This run uses the ASAP7 PDK with modified .lib files. The gates' delay, capacitance and power values were changed, so the results differ from those of the original ASAP7. The other PDK files (.lef, .gds, wire RC) are unchanged.

### src/rtl/lfsr_stream_cipher_core.sv
// Multi-channel Galois-LFSR stream cipher: per-channel seedable keystream, OFB and
// ciphertext-autokey modes, valid/ready datapath with a single output register.
module lfsr_stream_cipher_core #(
  parameter int unsigned          WIDTH  = 8,
  parameter int unsigned          LFSR_W = 16,
  parameter logic [LFSR_W-1:0]    TAPS   = 16'hB400,
  parameter int unsigned          N_CH   = 4,
  parameter int unsigned          CH_W   = (N_CH > 1) ? $clog2(N_CH) : 1
) (
  input  logic              clk,
  input  logic              rst_n,
  input  logic              ena,
  input  logic              key_start,
  input  logic [CH_W-1:0]   key_ch,
  input  logic              key_valid,
  input  logic [WIDTH-1:0]  key_data,
  output logic              key_busy,
  output logic [N_CH-1:0]   ch_loaded,
  input  logic              in_valid,
  output logic              in_ready,
  input  logic [WIDTH-1:0]  in_data,
  input  logic [CH_W-1:0]   in_ch,
  input  logic              in_decrypt,
  input  logic              in_mode,
  output logic              out_valid,
  input  logic              out_ready,
  output logic [WIDTH-1:0]  out_data,
  output logic [CH_W-1:0]   out_ch
);

  localparam int unsigned BEATS = LFSR_W / WIDTH;
  localparam int unsigned CNT_W = (BEATS > 1) ? $clog2(BEATS) : 1;

  typedef enum logic {IDLE, LOAD} state_t;

  state_t             state;
  logic [LFSR_W-1:0]  lfsr [N_CH];
  logic [LFSR_W-1:0]  stage;
  logic [CNT_W-1:0]   cnt;
  logic [CH_W-1:0]    key_ch_q;

  logic [LFSR_W-1:0]  cur_s;
  logic [LFSR_W-1:0]  step_s;
  logic [LFSR_W-1:0]  stage_next;
  logic [LFSR_W-1:0]  seed_w;
  logic [WIDTH-1:0]   ks;
  logic [WIDTH-1:0]   y;
  logic               accept;
  logic               beat;
  logic               last_beat;

  // Keystream word, cipher result and next LFSR state for the selected channel
  always_comb begin
    cur_s      = lfsr[in_ch];
    ks         = cur_s[WIDTH-1:0];
    y          = in_data ^ ks;
    step_s     = (cur_s >> 1) ^ (cur_s[0] ? TAPS : '0);
    if (in_mode)
      step_s[WIDTH-1:0] = step_s[WIDTH-1:0] ^ (in_decrypt ? in_data : y);
    stage_next = (stage << WIDTH) | LFSR_W'(key_data);
    // An all-zero seed would lock the LFSR at zero forever
    seed_w     = (stage_next == '0) ? LFSR_W'(1) : stage_next;
    in_ready   = ena & (state == IDLE) & ch_loaded[in_ch] & (~out_valid | out_ready);
    accept     = in_valid & in_ready;
    beat       = ena & (state == LOAD) & key_valid;
    last_beat  = beat & (cnt == CNT_W'(BEATS - 1));
  end

  always_ff @(posedge clk) begin
    if (!rst_n) begin
      state     <= IDLE;
      key_busy  <= 1'b0;
      ch_loaded <= '0;
      stage     <= '0;
      cnt       <= '0;
      key_ch_q  <= '0;
      out_valid <= 1'b0;
      out_data  <= '0;
      out_ch    <= '0;
      for (int unsigned i = 0; i < N_CH; i++) lfsr[i] <= '0;
    end else if (ena) begin
      case (state)
        IDLE: begin
          if (key_start) begin
            state             <= LOAD;
            key_busy          <= 1'b1;
            key_ch_q          <= key_ch;
            cnt               <= '0;
            ch_loaded[key_ch] <= 1'b0;
          end
        end
        LOAD: begin
          if (beat) begin
            stage <= stage_next;
            if (last_beat) begin
              lfsr[key_ch_q]      <= seed_w;
              ch_loaded[key_ch_q] <= 1'b1;
              state               <= IDLE;
              key_busy            <= 1'b0;
              cnt                 <= '0;
            end else begin
              cnt <= cnt + CNT_W'(1);
            end
          end
        end
        default: state <= IDLE;
      endcase

      // Output register drains independently of the key-load FSM
      if (accept) begin
        lfsr[in_ch] <= step_s;
        out_valid   <= 1'b1;
        out_data    <= y;
        out_ch      <= in_ch;
      end else if (out_ready) begin
        out_valid <= 1'b0;
      end
    end
  end

endmodule

### config.mk
export PLATFORM = asap7
export DESIGN_NAME = lfsr_stream_cipher_core
export DESIGN_NICKNAME = d
export VERILOG_FILES = /design/src/rtl/lfsr_stream_cipher_core.sv
export SDC_FILE = /design/constraint.sdc
export NUM_CORES = 1
export LEC_CHECK = 0
export BC_NLDM_LIB_FILES = /design/modified/asap7sc7p5t_AO_RVT_FF_nldm_211120.lib /design/modified/asap7sc7p5t_INVBUF_RVT_FF_nldm_220122.lib /design/modified/asap7sc7p5t_OA_RVT_FF_nldm_211120.lib /design/modified/asap7sc7p5t_SIMPLE_RVT_FF_nldm_211120.lib /design/modified/asap7sc7p5t_SEQ_RVT_FF_nldm_220123.lib
export BUFFER_PORTS_ARGS = -buffer_cell BUFx2_ASAP7_75t_R
export CORE_MARGIN = 0.5
export CORE_UTILIZATION = 45
export CORNER = BC
export CTS_CLUSTER_DIAMETER = 50
export DETAILED_ROUTE_END_ITERATION = 8
export HOLD_SLACK_MARGIN = 8.0
export PLACE_DENSITY_LB_ADDON = 0.25
export SETUP_SLACK_MARGIN = 30.0
export SYNTH_ARGS = -nofsm -noshare
export SYNTH_HDL_FRONTEND = slang
export SYNTH_SLANG_ARGS = --single-unit
### constraint.sdc
# times in ps, capacitances in fF
create_clock -name clk -period 170 [get_ports clk]
set_input_delay 0 -clock clk [delete_from_list [all_inputs] [get_ports clk]]
set_output_delay 0 -clock clk [all_outputs]
set_load 5 [all_outputs]
### asap7_excerpts/config.mk
# Some lines of asap7/config.mk
# The design's config.mk overrides what is set with ?=.
export DONT_USE_CELLS          = *x1p*_ASAP7* *xp*_ASAP7*
export DONT_USE_CELLS          += SDF* ICG*
export IO_PLACER_H             ?= M4
export IO_PLACER_V             ?= M5
export PLACE_DENSITY ?= 0.60
export MIN_ROUTING_LAYER       ?= M2
export MIN_CLK_ROUTING_LAYER   ?= M4
export MAX_ROUTING_LAYER       ?= M7
### asap7_excerpts/tech.lef
# Some lines of asap7/lef/asap7_tech_1x_201209.lef
LAYER M2
  TYPE ROUTING ;
  DIRECTION HORIZONTAL ;
  WIDTH 0.018 ;
  PITCH 0.045 0.036 ;
END M2
LAYER M3
  TYPE ROUTING ;
  DIRECTION VERTICAL ;
  PITCH 0.036 ;
  WIDTH 0.018 ;
END M3
LAYER M4
  TYPE ROUTING ;
  DIRECTION HORIZONTAL ;
  PITCH 0.048 ;
  WIDTH 0.024 ;
END M4
LAYER M5
  TYPE ROUTING ;
  DIRECTION VERTICAL ;
  PITCH 0.048 ;
  WIDTH 0.024 ;
END M5
LAYER M6
  TYPE ROUTING ;
  DIRECTION HORIZONTAL ;
  PITCH 0.064 ;
  WIDTH 0.032 ;
END M6
LAYER M7
  TYPE ROUTING ;
  DIRECTION VERTICAL ;
  PITCH 0.064 ;
  WIDTH 0.032 ;
  TYPE ROUTING ;
  DIRECTION VERTICAL ;
END M7
# Some lines of asap7/lef/asap7sc7p5t_28_R_1x_220121a.lef
SITE asap7sc7p5t
  CLASS CORE ;
  SIZE 0.054 BY 0.270 ;
END asap7sc7p5t
### asap7_excerpts/setRC.tcl
# Some lines of asap7/setRC.tcl
# Resistance in kohm and capacitance in fF, per um of wire. Final timing uses extracted values instead.
set_layer_rc -layer M2 -resistance 4.62311E-02 -capacitance 1.84542E-01
set_layer_rc -layer M3 -resistance 3.63251E-02 -capacitance 1.53955E-01
set_layer_rc -layer M4 -resistance 2.03083E-02 -capacitance 1.89434E-01
set_layer_rc -layer M5 -resistance 1.93005E-02 -capacitance 1.71593E-01
set_layer_rc -layer M6 -resistance 1.18619E-02 -capacitance 1.76146E-01
set_layer_rc -layer M7 -resistance 1.25311E-02 -capacitance 1.47030E-01
set_wire_rc -signal -resistance 3.23151E-02 -capacitance 1.73323E-01
set_wire_rc -clock -resistance 5.13971E-02 -capacitance 1.44549E-01
### asap7_excerpts/modified/cells.lib
/* modified .lib (not the original values) */
/* Excerpt of the modified library that the flow read. Cells: for some kinds of gate, the type with
   the most total area after synthesis of run 1. Some cells of the worst setup path after synthesis
   of run 1 are included. Delay tables are given for some arcs of that path, cut to the rows and
   columns near its slews and loads. Of an arc's conditions, only those that set its delay on the
   path are kept. The other tables are samples, cut to their first index points. All files have the
   units and conditions of the first. Everything else is left out. */
/* /design/modified/asap7sc7p5t_AO_RVT_FF_nldm_211120.lib (modified) */
library (asap7sc7p5t_AO_RVT_FF_nldm_211120) {
  delay_model : table_lookup;
  capacitive_load_unit (1,ff);
  leakage_power_unit : "1pW";
  time_unit : "1ps";
  voltage_unit : "1V";
  nom_voltage : 0.77;
  lu_table_template (delay_template_7x7_x1) {
    variable_1 : input_net_transition;
    variable_2 : total_output_net_capacitance;
  }
  power_lut_template (power_template_7x7_x1) {
    variable_1 : input_transition_time;
    variable_2 : total_output_net_capacitance;
  }
  cell (AOI21x1_ASAP7_75t_R) {
    area : 0.11664;
    leakage_power () {
      value : 168.049;
    }
    pin (Y) {
      direction : output;
      function : "(!A1 * !B) + (!A2 * !B)";
      timing () {
        related_pin : "A1";
        timing_sense : negative_unate;
        timing_type : combinational;
        cell_rise (delay_template_7x7_x1) {
          index_1 ("5, 10, 20");
          index_2 ("0.36, 0.72");
          values ( \
            "3.46152, 4.06253", \
            "4.00684, 4.67499", \
            "4.75293, 5.52227" \
          );
        }
      }
      internal_power () {
        related_pin : "B";
        when : "(!A1 * !A2)";
        rise_power (power_template_7x7_x1) {
          index_1 ("5, 10, 20");
          index_2 ("0.36, 0.72, 1.44");
          values ( \
            "0.500192, 0.507556, 0.51521", \
            "0.491774, 0.49586, 0.503067", \
            "0.498312, 0.499773, 0.502396" \
          );
        }
      }
    }
    pin (A1) {
      direction : input;
      capacitance : 1.30178;
      rise_capacitance : 1.28444;
      fall_capacitance : 1.30178;
    }
    pin (A2) {
      direction : input;
      capacitance : 1.14426;
      rise_capacitance : 1.14328;
      fall_capacitance : 1.14426;
    }
    pin (B) {
      direction : input;
      capacitance : 1.3037;
      rise_capacitance : 1.3037;
      fall_capacitance : 1.30109;
    }
  }
}
/* /design/modified/asap7sc7p5t_INVBUF_RVT_FF_nldm_220122.lib (modified) */
library (asap7sc7p5t_INVBUF_RVT_FF_nldm_211120) {
  lu_table_template (delay_template_7x7_x1) {
    variable_1 : input_net_transition;
    variable_2 : total_output_net_capacitance;
  }
  cell (BUFx2_ASAP7_75t_R) {
    area : 0.0729;
    leakage_power () {
      value : 155.692;
    }
    pin (Y) {
      direction : output;
      function : "A";
    }
    pin (A) {
      direction : input;
      capacitance : 0.675139;
      rise_capacitance : 0.675139;
      fall_capacitance : 0.674746;
    }
  }
  cell (BUFx3_ASAP7_75t_R) {
    area : 0.08748;
    pin (Y) {
      direction : output;
      function : "A";
      timing () {
        related_pin : "A";
        timing_sense : positive_unate;
        timing_type : combinational;
        cell_fall (delay_template_7x7_x1) {
          index_1 ("10, 20, 40");
          index_2 ("5.76, 11.52");
          values ( \
            "13.4017, 16.9534", \
            "15.685, 19.2462", \
            "19.2612, 22.8924" \
          );
        }
      }
    }
    pin (A) {
      direction : input;
      capacitance : 0.81141;
      rise_capacitance : 0.811238;
      fall_capacitance : 0.81141;
    }
  }
  cell (INVx1_ASAP7_75t_R) {
    area : 0.04374;
    leakage_power () {
      value : 38.8133;
    }
    pin (Y) {
      direction : output;
      function : "!A";
      timing () {
        related_pin : "A";
        timing_sense : negative_unate;
        timing_type : combinational;
        cell_rise (delay_template_7x7_x1) {
          index_1 ("10, 20");
          index_2 ("5.76, 11.52");
          values ( \
            "16.3521, 28.5683", \
            "19.1791, 31.3565" \
          );
        }
      }
    }
    pin (A) {
      direction : input;
      capacitance : 0.738413;
      rise_capacitance : 0.738372;
      fall_capacitance : 0.738413;
    }
  }
}
/* /design/modified/asap7sc7p5t_OA_RVT_FF_nldm_211120.lib (modified) */
library (asap7sc7p5t_OA_RVT_FF_nldm_211120) {
  lu_table_template (delay_template_7x7_x1) {
    variable_1 : input_net_transition;
    variable_2 : total_output_net_capacitance;
  }
  cell (OA211x2_ASAP7_75t_R) {
    area : 0.11664;
    leakage_power () {
      value : 205.457;
    }
    pin (Y) {
      direction : output;
      function : "(A1 * B * C) + (A2 * B * C)";
    }
    pin (A1) {
      direction : input;
      capacitance : 0.611518;
      rise_capacitance : 0.606402;
      fall_capacitance : 0.611518;
    }
    pin (A2) {
      direction : input;
      capacitance : 0.644573;
      rise_capacitance : 0.644176;
      fall_capacitance : 0.644573;
    }
    pin (B) {
      direction : input;
      capacitance : 0.493829;
      rise_capacitance : 0.493829;
      fall_capacitance : 0.486229;
    }
    pin (C) {
      direction : input;
      capacitance : 0.505405;
      rise_capacitance : 0.505405;
      fall_capacitance : 0.49623;
    }
  }
  cell (OA21x2_ASAP7_75t_R) {
    area : 0.10206;
    pin (Y) {
      direction : output;
      function : "(A1 * B) + (A2 * B)";
      timing () {
        related_pin : "B";
        timing_sense : positive_unate;
        timing_type : combinational;
        when : "(A1 * !A2)";
        cell_rise (delay_template_7x7_x1) {
          index_1 ("5, 10");
          index_2 ("1.44, 2.88, 5.76");
          values ( \
            "16.8694, 19.5224, 24.0762", \
            "17.8242, 20.4755, 25.0297" \
          );
        }
      }
    }
    pin (A1) {
      direction : input;
      capacitance : 0.698743;
      rise_capacitance : 0.689436;
      fall_capacitance : 0.698743;
    }
    pin (A2) {
      direction : input;
      capacitance : 0.732794;
      rise_capacitance : 0.732794;
      fall_capacitance : 0.732716;
    }
    pin (B) {
      direction : input;
      capacitance : 0.719043;
      rise_capacitance : 0.719043;
      fall_capacitance : 0.711055;
    }
  }
}
/* /design/modified/asap7sc7p5t_SIMPLE_RVT_FF_nldm_211120.lib (modified) */
library (asap7sc7p5t_SIMPLE_RVT_FF_nldm_250407) {
  lu_table_template (delay_template_7x7) {
    variable_1 : input_net_transition;
    variable_2 : total_output_net_capacitance;
  }
  power_lut_template (power_template_7x7) {
    variable_1 : input_transition_time;
    variable_2 : total_output_net_capacitance;
  }
  cell (AND3x1_ASAP7_75t_R) {
    area : 0.08748;
    cell_leakage_power : 99.3027;
    leakage_power () {
      value : 99.3027;
    }
    pin (Y) {
      direction : output;
      function : "(A * B * C)";
      timing () {
        related_pin : "A";
        timing_sense : positive_unate;
        timing_type : combinational;
        cell_rise (delay_template_7x7) {
          index_1 ("5, 10");
          index_2 ("0.72, 1.44, 2.88");
          values ( \
            "10.4224, 12.1163, 15.0087", \
            "11.2533, 12.9377, 15.8257" \
          );
        }
      }
    }
    pin (A) {
      direction : input;
      capacitance : 0.725187;
      rise_capacitance : 0.724188;
      fall_capacitance : 0.725187;
    }
    pin (B) {
      direction : input;
      capacitance : 0.679816;
      rise_capacitance : 0.679816;
      fall_capacitance : 0.667416;
    }
    pin (C) {
      direction : input;
      capacitance : 0.716413;
      rise_capacitance : 0.716413;
      fall_capacitance : 0.703161;
    }
  }
  cell (NAND2x1_ASAP7_75t_R) {
    area : 0.08748;
    cell_leakage_power : 74.4833;
    leakage_power () {
      value : 74.4833;
    }
    pin (Y) {
      direction : output;
      function : "(!A) + (!B)";
      timing () {
        related_pin : "B";
        timing_sense : negative_unate;
        timing_type : combinational;
        cell_rise (delay_template_7x7) {
          index_1 ("5, 10");
          index_2 ("0.72, 1.44, 2.88");
          values ( \
            "3.98695, 5.31974, 7.85741", \
            "4.99448, 6.34649, 8.88973" \
          );
        }
      }
      internal_power () {
        related_pin : "B";
        rise_power (power_template_7x7) {
          index_1 ("5, 10, 20");
          index_2 ("0.72, 1.44, 2.88");
          values ( \
            "0.380718, 0.416248, 0.448757", \
            "0.347238, 0.378063, 0.413918", \
            "0.335401, 0.353842, 0.378582" \
          );
        }
      }
    }
    pin (A) {
      direction : input;
      capacitance : 1.10056;
      rise_capacitance : 1.10056;
      fall_capacitance : 1.06622;
    }
    pin (B) {
      direction : input;
      capacitance : 1.10216;
      rise_capacitance : 1.10052;
      fall_capacitance : 1.10216;
    }
  }
  cell (NOR2x1_ASAP7_75t_R) {
    area : 0.08748;
    cell_leakage_power : 57.3411;
    leakage_power () {
      value : 57.3411;
    }
    pin (Y) {
      direction : output;
      function : "(!A * !B)";
      timing () {
        related_pin : "A";
        timing_sense : negative_unate;
        timing_type : combinational;
        cell_rise (delay_template_7x7) {
          index_1 ("5, 10, 20");
          index_2 ("0.72, 1.44");
          values ( \
            "6.24663, 7.9858", \
            "7.36866, 9.16334", \
            "8.8142, 10.9539" \
          );
        }
      }
    }
    pin (A) {
      direction : input;
      capacitance : 0.882446;
      rise_capacitance : 0.852728;
      fall_capacitance : 0.882446;
    }
    pin (B) {
      direction : input;
      capacitance : 0.894394;
      rise_capacitance : 0.894394;
      fall_capacitance : 0.892806;
    }
  }
  cell (OR3x1_ASAP7_75t_R) {
    area : 0.08748;
    cell_leakage_power : 148.526;
    leakage_power () {
      value : 148.526;
    }
    pin (Y) {
      direction : output;
      function : "(A) + (B) + (C)";
      timing () {
        related_pin : "A";
        timing_sense : positive_unate;
        timing_type : combinational;
        cell_rise (delay_template_7x7) {
          index_1 ("5, 10, 20");
          index_2 ("0.72, 1.44");
          values ( \
            "6.09117, 7.36032", \
            "6.94924, 8.21999", \
            "8.1213, 9.41035" \
          );
        }
      }
    }
    pin (A) {
      direction : input;
      capacitance : 0.542567;
      rise_capacitance : 0.542567;
      fall_capacitance : 0.541548;
    }
    pin (B) {
      direction : input;
      capacitance : 0.508945;
      rise_capacitance : 0.499212;
      fall_capacitance : 0.508945;
    }
    pin (C) {
      direction : input;
      capacitance : 0.536402;
      rise_capacitance : 0.525525;
      fall_capacitance : 0.536402;
    }
  }
  cell (XNOR2x2_ASAP7_75t_R) {
    area : 0.16038;
    cell_leakage_power : 242.353;
    leakage_power () {
      value : 242.353;
    }
    pin (Y) {
      direction : output;
      function : "(A * B) + (!A * !B)";
      timing () {
        related_pin : "A";
        timing_sense : non_unate;
        timing_type : combinational;
        cell_rise (delay_template_7x7) {
          index_1 ("5, 10, 20");
          index_2 ("1.44, 2.88");
          values ( \
            "12.8559, 14.2617", \
            "13.5722, 14.9814", \
            "14.826, 16.2333" \
          );
        }
      }
    }
    pin (A) {
      direction : input;
      capacitance : 0.952371;
      rise_capacitance : 0.94673;
      fall_capacitance : 0.952371;
    }
    pin (B) {
      direction : input;
      capacitance : 0.892619;
      rise_capacitance : 0.892619;
      fall_capacitance : 0.808031;
    }
  }
}
/* /design/modified/asap7sc7p5t_SEQ_RVT_FF_nldm_220123.lib (modified) */
library (asap7sc7p5t_SEQ_RVT_FF_nldm_220123) {
  lu_table_template (delay_template_7x7) {
    variable_1 : input_net_transition;
    variable_2 : total_output_net_capacitance;
  }
  power_lut_template (passive_power_template_7x1) {
    variable_1 : input_transition_time;
  }
  cell (DFFHQNx1_ASAP7_75t_R) {
    area : 0.2916;
    leakage_power () {
      value : 272.763;
    }
    pin (QN) {
      direction : output;
      function : "IQN";
      timing () {
        related_pin : "CLK";
        timing_sense : non_unate;
        timing_type : rising_edge;
        cell_fall (delay_template_7x7) {
          index_1 ("5, 10");
          index_2 ("0.72, 1.44");
          values ( \
            "29.3211, 32.568", \
            "30.7089, 33.9586" \
          );
        }
      }
    }
    pin (CLK) {
      direction : input;
      capacitance : 0.621192;
      rise_capacitance : 0.615764;
      fall_capacitance : 0.621192;
      internal_power () {
        when : "(!D * !QN)";
        fall_power (passive_power_template_7x1) {
          index_1 ("5, 10, 20");
          values ( \
            "0.985416, 0.977462, 0.970383" \
          );
        }
      }
    }
    pin (D) {
      direction : input;
      capacitance : 0.739406;
      rise_capacitance : 0.739406;
      fall_capacitance : 0.736915;
    }
    ff (IQN,IQNN) {
      clocked_on : "CLK";
      next_state : "!D";
    }
  }
}
# results with the modified .lib
### Use of the excerpt's cells after synthesis of run 1

Cells by type:

| cell | number | area of all instances (um^2) |
|---|---|---|
| DFFHQNx1 | 92 | 26.827 |
| AOI21x1 | 69 | 8.048 |
| NAND2x1 | 67 | 5.861 |
| OA211x2 | 43 | 5.016 |
| OA21x2 | 42 | 4.287 |
| BUFx2 | 55 | 4.010 |
| AND3x1 | 41 | 3.587 |
| INVx1 | 74 | 3.237 |
| XNOR2x2 | 12 | 1.925 |
| OR3x1 | 9 | 0.787 |
| NOR2x1 | 6 | 0.525 |
| BUFx3 | 1 | 0.087 |
| other types (19) | 138 | 17.409 |
| all cells | 649 | 81.604 |

### Cell delays on the worst setup path before layout of run 1

OpenSTA, ideal clock, no wires.

| launch | value |
|---|---|
| path type | reg2reg |
| launch clock arrival | 0.0 ps |

Arc by arc:

| cell | timing arc | edge in and out | slew at the input (ps) | load (fF) | cell delay (ps) |
|---|---|---|---|---|---|
| DFFHQNx1 | CLK to QN | rise to fall | 0.0 | 0.74 | 28.0 |
| INVx1 | A to Y | fall to rise | 11.8 | 6.86 | 19.2 |
| OA211x2 | A1 to Y | rise to rise | 34.4 | 4.62 | 33.8 |
| OAI21x1 | A2 to Y | rise to fall | 20.7 | 2.44 | 13.0 |
| OA211x2 | A1 to Y | fall to fall | 17.7 | 0.81 | 24.8 |
| BUFx3 | A to Y | fall to fall | 10.1 | 6.59 | 13.9 |
| BUFx6f | A to Y | fall to fall | 10.4 | 10.28 | 12.8 |
| NAND2x1 | B to Y | fall to rise | 9.0 | 0.72 | 4.8 |
| OA21x2 | B to Y | rise to rise | 8.0 | 0.74 | 16.2 |

| end of the path | value |
|---|---|
| arrival | 166.5 ps |
| data required time | 156.2 ps |
| slack | -10.2 ps |

# results with the modified .lib
==> results of run 1 <==
cell type report:
class                      count  area [sq um]  area share, %
clock buffer                  10        0.9914          1.000
clock inverter                 6        0.8311         0.8384
inverter                      75         3.339          3.368
multi-input combinational    423         47.68          48.10
sequential                    92         26.83          27.06
tap                           98         2.858          2.883
timing repair buffer         195         16.61          16.75
power by group through the flow:
stage / Combinational [uW] / Clock, uW / Sequential, uW
2_1_floorplan: 298 / 0 / 1190
3_3_place_gp: 348 / 0 / 1190
3_5_place_dp: 350 / 0 / 1190
4_1_cts: 401 / 523 / 1150
5_1_grt: 425 / 548 / 1150
6_report: 410 / 521 / 1150
path summary, 6_finish.rpt:
check | start | slack, ps | cells past startpoint | end
setup reg to reg | state | 2 | 7 | lfsr[3][3]
hold reg to reg | lfsr[3][7] | 29 | 1 | lfsr[3][7]
hold / removal | in_data[6] | 10 | 8 | lfsr[2][6]
setup / recovery | state | 2 | 7 | lfsr[3][3]
worst min-delay path, delay by kind of cell:
kind	cells	cell delay (ps)
AO/OA/AOI/OAI	3	27
buffers and inverters	3	22
AND/OR/NAND/NOR	2	11
timing repair:
action,4_1_cts,5_1_grt
endpoints found under the hold margin,84,1
hold buffers,94,1
resized for setup,15,20
endpoints found under the setup margin,75,75
setup buffers,4,3
pin swaps,7,7
cloned,3,4
sequential cells by signal (all words and copies together) (netlist names):
| register | count |
|---|---|
| ch_loaded | 4 |
| cnt | 1 |
| key_busy | 1 |
| key_ch_q | 2 |
| lfsr | 64 |
| out_ch | 2 |
| out_data | 8 |
| out_valid | 1 |
| stage | 8 |
| state | 1 |
Yosys cell counts:
cell      count  share of area (%)
AO221x1       8                1.4
AND3x1       41                4.4
AND4x1        2               0.25
OR2x2         3               0.32
AND2x2       31                3.3
AOI211x1      1               0.21
NAND3x1       1               0.20
AO21x1       44                4.7
DFFHQNx1     92                 33
AO32x1        3               0.43
INVx1        74                4.0
AOI22x1       6                1.1
AO31x2        1               0.29
NOR2x1        6               0.64
AOI21x1      69                9.9
BUFx4f        1               0.14
AO211x2      25                7.1
NAND2x1      67                7.2
OR5x1         1               0.14
OA211x2      43                6.1
OAI22x1       1               0.18
XNOR2x2      12                2.4
OAI21x1       2               0.29
OA21x2       42                5.3
INVx3         1              0.089
BUFx2        55                4.9
BUFx6f        2               0.36
BUFx3         1               0.11
OR4x1         4               0.50
AOI221x1      1               0.25
OR3x1         9               0.96
metal layers:
metal  track usage, %  vias up  share of wire (%)
M7                  0        -                  0
M6                  0        0                  0
M5              2.337        0                1.5
M4              2.134       39                8.1
M3              23.69      319                 51
M2              25.93     3577                 40
M1                  -     2523                  -
stage by stage:
stage / setup WS [ps] / hold WS (ps) / instance area (sq um)
finish: 2.030 / 9.954 / 99.13
global route: -0.1735 / 8.067 / 99.13
CTS: 4.708 / 8.002 / 97.54
detailed placement: 1.077 / 12.45 / 87.67
global placement: 3.575 / 12.45 / 87.67
floorplan: -2.591 / 2.565 / 82.33
cells by family after synthesis:
logic type,count (synthesis),synth area share (%)
buf+inv,134,9.577
flops,92,32.87
compound gates,246,37.27
xor+xnor,12,2.358
simple gates,165,17.92
==> metrics.md, run 1 <==
| Metric | Value |
|---|---|
| Clock group share of total power | `25.0%` |
| Io pins | `46` |
| Wire per inst | `2.117 um` |
| DR iter-0 viols | `136` |
| Vias in the first global route | `6043` |
| Worst Tran Pin Value | `101.5 ps` |
| Die Y-Extent | `14.47 um` |
| Rel. slew slack | `68.28%` |
| # DRC | `0` |
| Gp weighted congestion | `0.5577` |
| Sw power | `577.6 uW` |
| Sink Count | `92` |
| Diode count | `0` |
| Final wirelength | `1.903 mm` |
| Critical path type | `reg2reg` |
| DR WL M4 | `154 um` |
| CP bufs+invs | `3` |
| Wire length on M2 | `752 um` |
| CTS tree | `done` |
| Status | `completed` |
| Core area | `177.2 sq um` |
| Clock buffer depth | `2` |
| Dpl cells | `774` |
| Post-layout util | `55.95%` |
| Accumulated negative setup slack | `0 ps` |
| Synth Register Bits | `92` |
| GRT Total Usage | `11.20%` |
| Switch share | `27.72%` |
| Port Buf Inserts | `45` |
| Clk slew on worst S/H paths | `19 ps` |
| Max Slew Vio Count | `0` |
| Yosys cell types | `31` |
| Startpoint class of the critical path | `flop` |
| Skew final | `3.606 ps` |
| Initial Util | `46.06%` |
| Largest net degree at the start of global routing | `63` |
| Post-layout min period | `168.0 ps` |
| RSZ-0062 raised after global routing | `yes` |
| Internal | `1506 uW` |
| Post-DP HPWL | `1.222 mm` |
| # fillers | `964` |
| Syn Inst Count | `649` |
| Design Power | `2083 uW` |
| Total Die Area | `209.3 sq um` |
| Type of the worst min-delay path | `in2reg` |
| Worst VDD drop | `6937 uV` |
| Layout cell share with drive strength beyond 1 | `48.31%` |
| Mean area per synthesized cell | `0.1257 sq um` |
| Detailed-route via count | `6458` |
| CTS buffer count | `9` |
| Global route total overflow | `0` |
| Clock Tree Root | `BUFx4` |
| Non-filler cells in the finished layout | `899` |
| Detailed-router iteration count before antenna repair | `4` |
| Worst Path Max Fanout | `15` |
| Commonest non-fill, non-tap cell in the layout | `BUFx2` |
| Die Wd | `14.47 um` |
| Ys Warns | `1` |
| Routed Antenna Nets | `0` |
| Worst EP required | `200 ps` |
| Critical Path AT | `198 ps` |
| Commonest cells after routing, fill and taps aside | `BUFx2, DFFHQNx1, INVx1, AOI21x1, NAND2x1` |
| M3 WL post-DR | `967 um` |
| MaxCap Viol Count | `0` |
| Clock latency on the worst-skew pair | `39 ps` |
| FP Rows | `49` |
| Vias/cell | `7.184` |
| # setup viols final | `0` |
| Crit end category | `flop` |
| Combinational Power Share | `19.7%` |
| Final Hold Fails | `0` |
| Synth-to-layout area growth | `21.48%` |
| Reg power frac | `55.3%` |
| CP cell instances | `BUFx3 -> OR3x1 -> OR4x1 -> OA211x2 -> BUFx6f -> BUFx4f -> AOI22x1` |
| Leakage | `0.1187 uW` |
| Largest stage delay on the critical path | `36 ps` |
| Tcrit/Tclk final | `98.81%` |
| Mapped cell area | `81.60 sq um` |
| CTS H-tree lvls | `3` |
| CP top delay family | `buffers and inverters` |
| Post-Synthesis Net Count | `678` |
| Achievable frequency | `5953 MHz` |
| Final net count | `825` |
| Slowest CP cell | `DFFHQNx1` |
| First-pass GRT wire length | `2.952 mm` |
| Seq/Total Area, Yosys | `32.87%` |
| Power Dens Cells | `21020 mW/mm^2` |
Power figures use the tool's default switching activity.
==> inputs of run 2 (changes only) <==
--- a/constraint.sdc
+++ b/constraint.sdc
@@ -4,2 +4,2 @@
 set_output_delay 0 -clock clk [all_outputs]
-set_load 5 [all_outputs]
+set_load 1 [all_outputs]
# results with the modified .lib
==> run 2 against run 1 <==
Via count decreased by 3.0%. Sequential power about the same. Critical path type unchanged. Maximum frequency fell by 0.39%. Critical endpoint is now lfsr[0][8]. Largest power group unchanged.
==> metrics.md, run 2 (synthesis results as in run 1) <==
| Metric | Value |
|---|---|
| Routed Antenna Nets | `0` |
| Critical Path AT | `199 ps` |
| Top flop regs | `lfsr (64), out_data (8), stage (8)` |
| Leakage | `0.1161 uW` |
| Worst hold path cell count | `8` |
| Clock Tree Root | `BUFx4` |
| Clk slew on worst S/H paths | `18 ps` |
| Initial Util | `46.06%` |
| Gp weighted congestion | `0.5569` |
| Non-filler cells in the finished layout | `884` |
| Post-DP HPWL | `1.203 mm` |
| Final net count | `810` |
| CP bufs+invs | `2` |
| Achievable frequency | `5930 MHz` |
| Worst EP required | `201 ps` |
| # setup viols final | `0` |
| Startpoint class of the critical path | `flop` |
| FP Rows | `49` |
| CP top delay family | `compound AO/OA/AOI/OAI gates` |
| Top sig layer | `M5` |
| Min-delay src | `key_valid` |
| Diode count | `0` |
| R2R Path End | `lfsr[0][8]` |
| Detailed-router iteration count before antenna repair | `4` |
| Worst VDD drop | `7472 uV` |
| RSZ-0062 raised after global routing | `yes` |
| Final Hold Fails | `0` |
| CP cell instances | `NAND2x1 -> OA211x2 -> BUFx3 -> OA211x2 -> AOI21x1 -> BUFx6f -> AND3x1 -> AO21x1` |
| Type of the worst min-delay path | `in2reg` |
| Rel. slew slack | `78.53%` |
| Largest stage delay on the critical path | `39 ps` |
| Critical path type | `reg2reg` |
| R2R Setup Slk | `1 ps` |
| Hold WS | `9.386 ps` |
| Reg-to-reg startpoint | `ch_loaded[3]` |
| Worst Tran Pin Value | `68.69 ps` |
| Layout cell share with drive strength beyond 1 | `46.44%` |
| WHS Endpoint | `ch_loaded[3]` |
| Port Buf Inserts | `45` |
| Top reg by flops | `lfsr` |
| Skew final | `3.878 ps` |
| Clock buffer depth | `2` |
| First-pass GRT wire length | `2.912 mm` |
| Vias in the first global route | `5928` |
| Sink Count | `92` |
| Die Wd | `14.47 um` |
| DR WL M4 | `159 um` |
| M3 WL post-DR | `933 um` |
| CTS buffer count | `9` |
| MaxCap Viol Count | `0` |
| Synth-to-layout area growth | `20.17%` |
| Wire length on M2 | `712 um` |
| Commonest non-fill, non-tap cell in the layout | `BUFx2` |
| CTS H-tree lvls | `3` |
| CTS tree | `done` |
| Vias/cell | `7.086` |
| Global route total overflow | `0` |
| Largest net degree at the start of global routing | `41` |
| Pre-CTS WS | `3.341 ps` |
| Max reg flops | `64` |
| Post-layout min period | `168.6 ps` |
| Tcrit/Tclk final | `99.20%` |
| Die Y-Extent | `14.47 um` |
| Clock latency on the worst-skew pair | `38 ps` |
| Slowest CP cell | `DFFHQNx1` |
| Detailed-route via count | `6264` |
| Number of cells on the worst reg-to-reg path | `8` |
| Power Dens Cells | `22360 mW/mm^2` |
| Most frequent CP cell | `OA211x2` |
| Total Die Area | `209.3 sq um` |
| Dpl cells | `772` |
| Max Slew Vio Count | `0` |
| # DRC | `0` |
| Commonest cells after routing, fill and taps aside | `BUFx2, DFFHQNx1, INVx1, AOI21x1, NAND2x1` |
| DR iter-0 viols | `132` |
| Io pins | `46` |
| Crit end category | `flop` |
| Worst Path Max Fanout | `13` |
| Post-layout worst setup margin | `1.366 ps` |
| Core area | `177.2 sq um` |
| Wire per inst | `2.064 um` |
| Accumulated negative setup slack | `0 ps` |
| GRT Total Usage | `10.95%` |
| Status | `completed` |
| Final wirelength | `1.825 mm` |
-- run 2: changes by cell type in the layout (fill, tap and decap cells not counted), sizes merged --
cell,delta
INV,-2
BUF,-12
CKINVDC,-1
-- run 2: layer usage --
metal  up-vias  GRT usage [%]
M1        2493              -
M2        3416          25.56
M3         321          22.97
M4          34          2.833
M5           0          1.551
M6           0              0
M7           -              0
-- run 2: cell type report --
type | instances | area (sq um)
clock buffers | 13 | 1.983
clock inverters | 3 | 0.2770
fillers | 942 | 79.11
inverters | 75 | 3.310
multi-input cells | 423 | 47.43
flip-flops and latches | 92 | 26.83
well taps | 98 | 2.858
repair buffers | 180 | 15.38
-- run 2: stage by stage --
step                      utilization [%]  area, sq um  total power, uW
after floorplan                         -        82.30             1482
after global placement              49.30        87.35             1529
after detailed placement            49.30        87.35             1532
after CTS                           54.73        96.97             2190
after global routing                55.35        98.07             2236
final                               55.35        98.07             2193
-- run 2: worst max-delay path by stage --
stage	startpoint	endpoint	cells after the start
floorplan	state	lfsr[3][15]	8
global placement	ch_loaded[3]	lfsr[0][0]	8
detailed placement	state	lfsr[1][9]	8
CTS	ch_loaded[3]	lfsr[1][4]	8
global route	ch_loaded[3]	lfsr[1][4]	8
finish	ch_loaded[3]	lfsr[0][8]	8
-- run 2: worst reg2reg max path: stages, from the launching register on --
cell and delay (ps):
DFFHQNx1 39, NAND2x1 5, OA211x2 31, BUFx3 13, OA211x2 25, AOI21x1 10
BUFx6f 13, AND3x1 18, AO21x1 7
-- run 2: what timing repair did --
action / in CTS / in global routing
endpoints found under the setup margin: 75 / 76
setup buffers: 3 / 3
gates resized for setup: 16 / 16
hold buffers: 87 / 0
cloned: 2 / 1
endpoints found under the hold margin: 84 / 0
pin swaps: 3 / 18
-- run 2: power breakdown --
group          switching (uW)  leakage, uW  internal [uW]  total (uW)
Combinational             183       0.0855            211         394
Sequential               19.8       0.0272           1130        1150
Clock                     343      0.00335            302         646
==> inputs of run 3 (changes only) <==
CTS_CLUSTER_DIAMETER = 15   (was 50)
SETUP_SLACK_MARGIN = default   (was 30.0)
# results with the modified .lib
==> run 3 against run 2 <==
The run now ends with negative setup slack unresolved. Sequential share of layout area is 0.097 points lower. First-iteration DRC count is 3.0% lower. Critical endpoint is now lfsr[3][3]. Global-route usage is 0.32 points higher. Sequential cell count stayed put. Critical path type unchanged. Clock-buffer cell count is 1 lower. Die area stayed put. Power is 2.1% lower. Worst hold slack better by 0.38 ps. Combinational power hardly changed.
==> metrics.md, run 3 (synthesis results as in run 1) <==
| Metric | Value |
|---|---|
| Commonest non-fill, non-tap cell in the layout | `BUFx2` |
| Clock latency on the worst-skew pair | `40 ps` |
| Initial Util | `46.06%` |
| Final Hold Fails | `0` |
| DR WL M4 | `167 um` |
| Reg-to-reg startpoint | `ch_loaded[3]` |
| Detailed-route via count | `6426` |
| RSZ-0062 raised after global routing | `yes` |
| Post-route cell area | `98.42 sq um` |
| Sink Count | `92` |
| Hold WS | `9.767 ps` |
| Global route total overflow | `0` |
| Number of cells on the worst reg-to-reg path | `8` |
| Type of the worst min-delay path | `in2reg` |
| Post-layout util | `55.55%` |
| Post-layout min period | `173.3 ps` |
| Top flop regs | `lfsr (64), out_data (8), stage (8)` |
| Wire per inst | `2.092 um` |
| Gp weighted congestion | `0.5456` |
| Most frequent CP cell | `OA211x2` |
| CP cell instances | `NAND2x1 -> OA211x2 -> OAI21x1 -> OA211x2 -> BUFx10 -> BUFx6f -> AOI21x1 -> AOI22x1` |
| Die Y-Extent | `14.47 um` |
| Switch share | `26.37%` |
| Top reg by flops | `lfsr` |
| Wire length on M2 | `716 um` |
| Largest net degree at the start of global routing | `63` |
| Worst Path Max Fanout | `17` |
| Critical path type | `reg2reg` |
| Sw power | `565.9 uW` |
| CTS buffer count | `9` |
| Non-filler cells in the finished layout | `902` |
| Total Die Area | `209.3 sq um` |
| Status | `finished, violations left` |
| CP bufs+invs | `2` |
| # fillers | `917` |
| CTS tree | `done` |
| GRT Total Usage | `11.26%` |
| Die Wd | `14.47 um` |
| DR iter-0 viols | `128` |
| MaxCap Viol Count | `0` |
| Diode count | `0` |
| Leakage | `0.1154 uW` |
| Port Buf Inserts | `45` |
| Final net count | `828` |
| Clock group share of total power | `28.0%` |
| CP top delay family | `compound AO/OA/AOI/OAI gates` |
| Detailed-router iteration count before antenna repair | `4` |
| R2R Setup Slk | `-3 ps` |
| Post-DP Area | `87.49 sq um` |
| Worst hold path cell count | `4` |
| Power Dens Cells | `21810 mW/mm^2` |
| Max Slew Vio Count | `0` |
| Vias/cell | `7.124` |
| M3 WL post-DR | `971 um` |
| Dpl cells | `773` |
| WHS Endpoint | `out_ch[1]` |
| Io pins | `46` |
| Final wirelength | `1.887 mm` |
| Clock buffer depth | `2` |
| Largest stage delay on the critical path | `39 ps` |
| CTS H-tree lvls | `3` |
| Worst EP required | `201 ps` |
| Vias in the first global route | `6037` |
| Internal | `1580 uW` |
| Reg power frac | `53.6%` |
| Tcrit/Tclk final | `102.0%` |
| Max reg flops | `64` |
| FP Rows | `49` |
| First-pass GRT wire length | `2.982 mm` |
| Routed Antenna Nets | `0` |
| Slowest CP cell | `DFFHQNx1` |
| Post-layout worst setup margin | `-3.340 ps` |
| Core area | `177.2 sq um` |
| # DRC | `0` |
| Clock Tree Root | `BUFx4` |
| Combinational Power Share | `18.4%` |
| R2R Path End | `lfsr[3][3]` |
| Startpoint class of the critical path | `flop` |
| Commonest cells after routing, fill and taps aside | `BUFx2, DFFHQNx1, INVx1, AOI21x1, NAND2x1` |
| Worst VDD drop | `7902 uV` |
| Pre-CTS WS | `1.237 ps` |
| Failing checks | `negative setup slack` |
| Post-DP HPWL | `1.223 mm` |
| Min-delay src | `in_ch[1]` |
| # setup viols final | `10` |
| Rel. slew slack | `70.46%` |
| Worst Tran Pin Value | `94.52 ps` |
| Critical Path AT | `204 ps` |
| Skew final | `4.262 ps` |
| Synth-to-layout area growth | `20.60%` |
| Crit end category | `flop` |
| Achievable frequency | `5769 MHz` |
| Layout cell share with drive strength beyond 1 | `46.39%` |
| Clk slew on worst S/H paths | `18 ps` |
-- run 3: changes by cell type in the layout (fill, tap and decap cells not counted), moves of 2 or more --
cell	before	now
AO21x1	41	44
AO21x2	3	0
BUFx12f	3	1
BUFx2	132	152
BUFx3	28	31
BUFx6f	17	14
NAND2x1	60	67
NAND2x2	7	0
-- run 3: how the worst max path moves through the flow --
stage	depth (start not counted)	slack, ps	to	from
2_1_floorplan	8	-3	lfsr[3][15]	state
3_3_place_gp	6	2	lfsr[3][11]	ch_loaded[1]
3_5_place_dp	6	1	lfsr[3][12]	ch_loaded[1]
4_1_cts	8	1	out_ch[0]	ch_loaded[1]
5_1_grt	8	-6	lfsr[3][3]	ch_loaded[3]
6_report	8	-3	lfsr[3][3]	ch_loaded[3]
-- run 3: area by class of cell --
| class | instances | area [sq um] | share of cell area [%] |
|---|---|---|---|
| Clock buffer | 12 | 1.545 | 1.570 |
| Clock inverter | 4 | 0.6707 | 0.6815 |
| Inverter | 75 | 3.310 | 3.363 |
| Multi-Input combinational cell | 423 | 46.98 | 47.73 |
| Sequential cell | 92 | 26.83 | 27.26 |
| Tap cell | 98 | 2.858 | 2.904 |
| Timing Repair Buffer | 198 | 16.23 | 16.49 |
-- run 3: metrics by stage --
| stage | setup TNS (ps) | power [uW] |
|---|---|---|
| final | -15.76 | 2147 |
| after CTS | 0 | 2140 |
| after floorplan | -38.53 | 1482 |
| after global placement | 0 | 1528 |
| after global routing | -50.41 | 2185 |
| after detailed placement | 0 | 1531 |
-- run 3: repair_timing --
action | 4_1_cts | 5_1_grt
setup buffers | 0 | 6
gates resized for setup | 0 | 6
hold endpoints to repair | 84 | 0
hold buffers | 107 | 0
endpoints found under the setup margin | 0 | 17
-- run 3: power groups by stage --
stage / Combinational, uW / Clock (uW) / Sequential, uW
after floorplan: 291 / 0 / 1190
after global placement: 336 / 0 / 1190
after detailed placement: 338 / 0 / 1190
after CTS: 384 / 604 / 1150
after global routing: 408 / 626 / 1150
final: 394 / 601 / 1150
-- run 3: worst reg2reg max path, delay by kind of cell (launching register included) --
kind                   cells  stage delay (ps)
DFF                        1               39
and+or+nand+nor            1                5
buffers and inverters      2               33
AOI/OAI and AO/OA          5               89
-- run 3: metal layers --
layer  share of wire [%]  track usage [%]  vias up
M1                     -                -     2529
M2                    38            25.80     3503
M3                    51            24.07      345
M4                   8.9            2.588       49
M5                   1.6            1.866        0
M6                     0                0        0
M7                     0                0        -
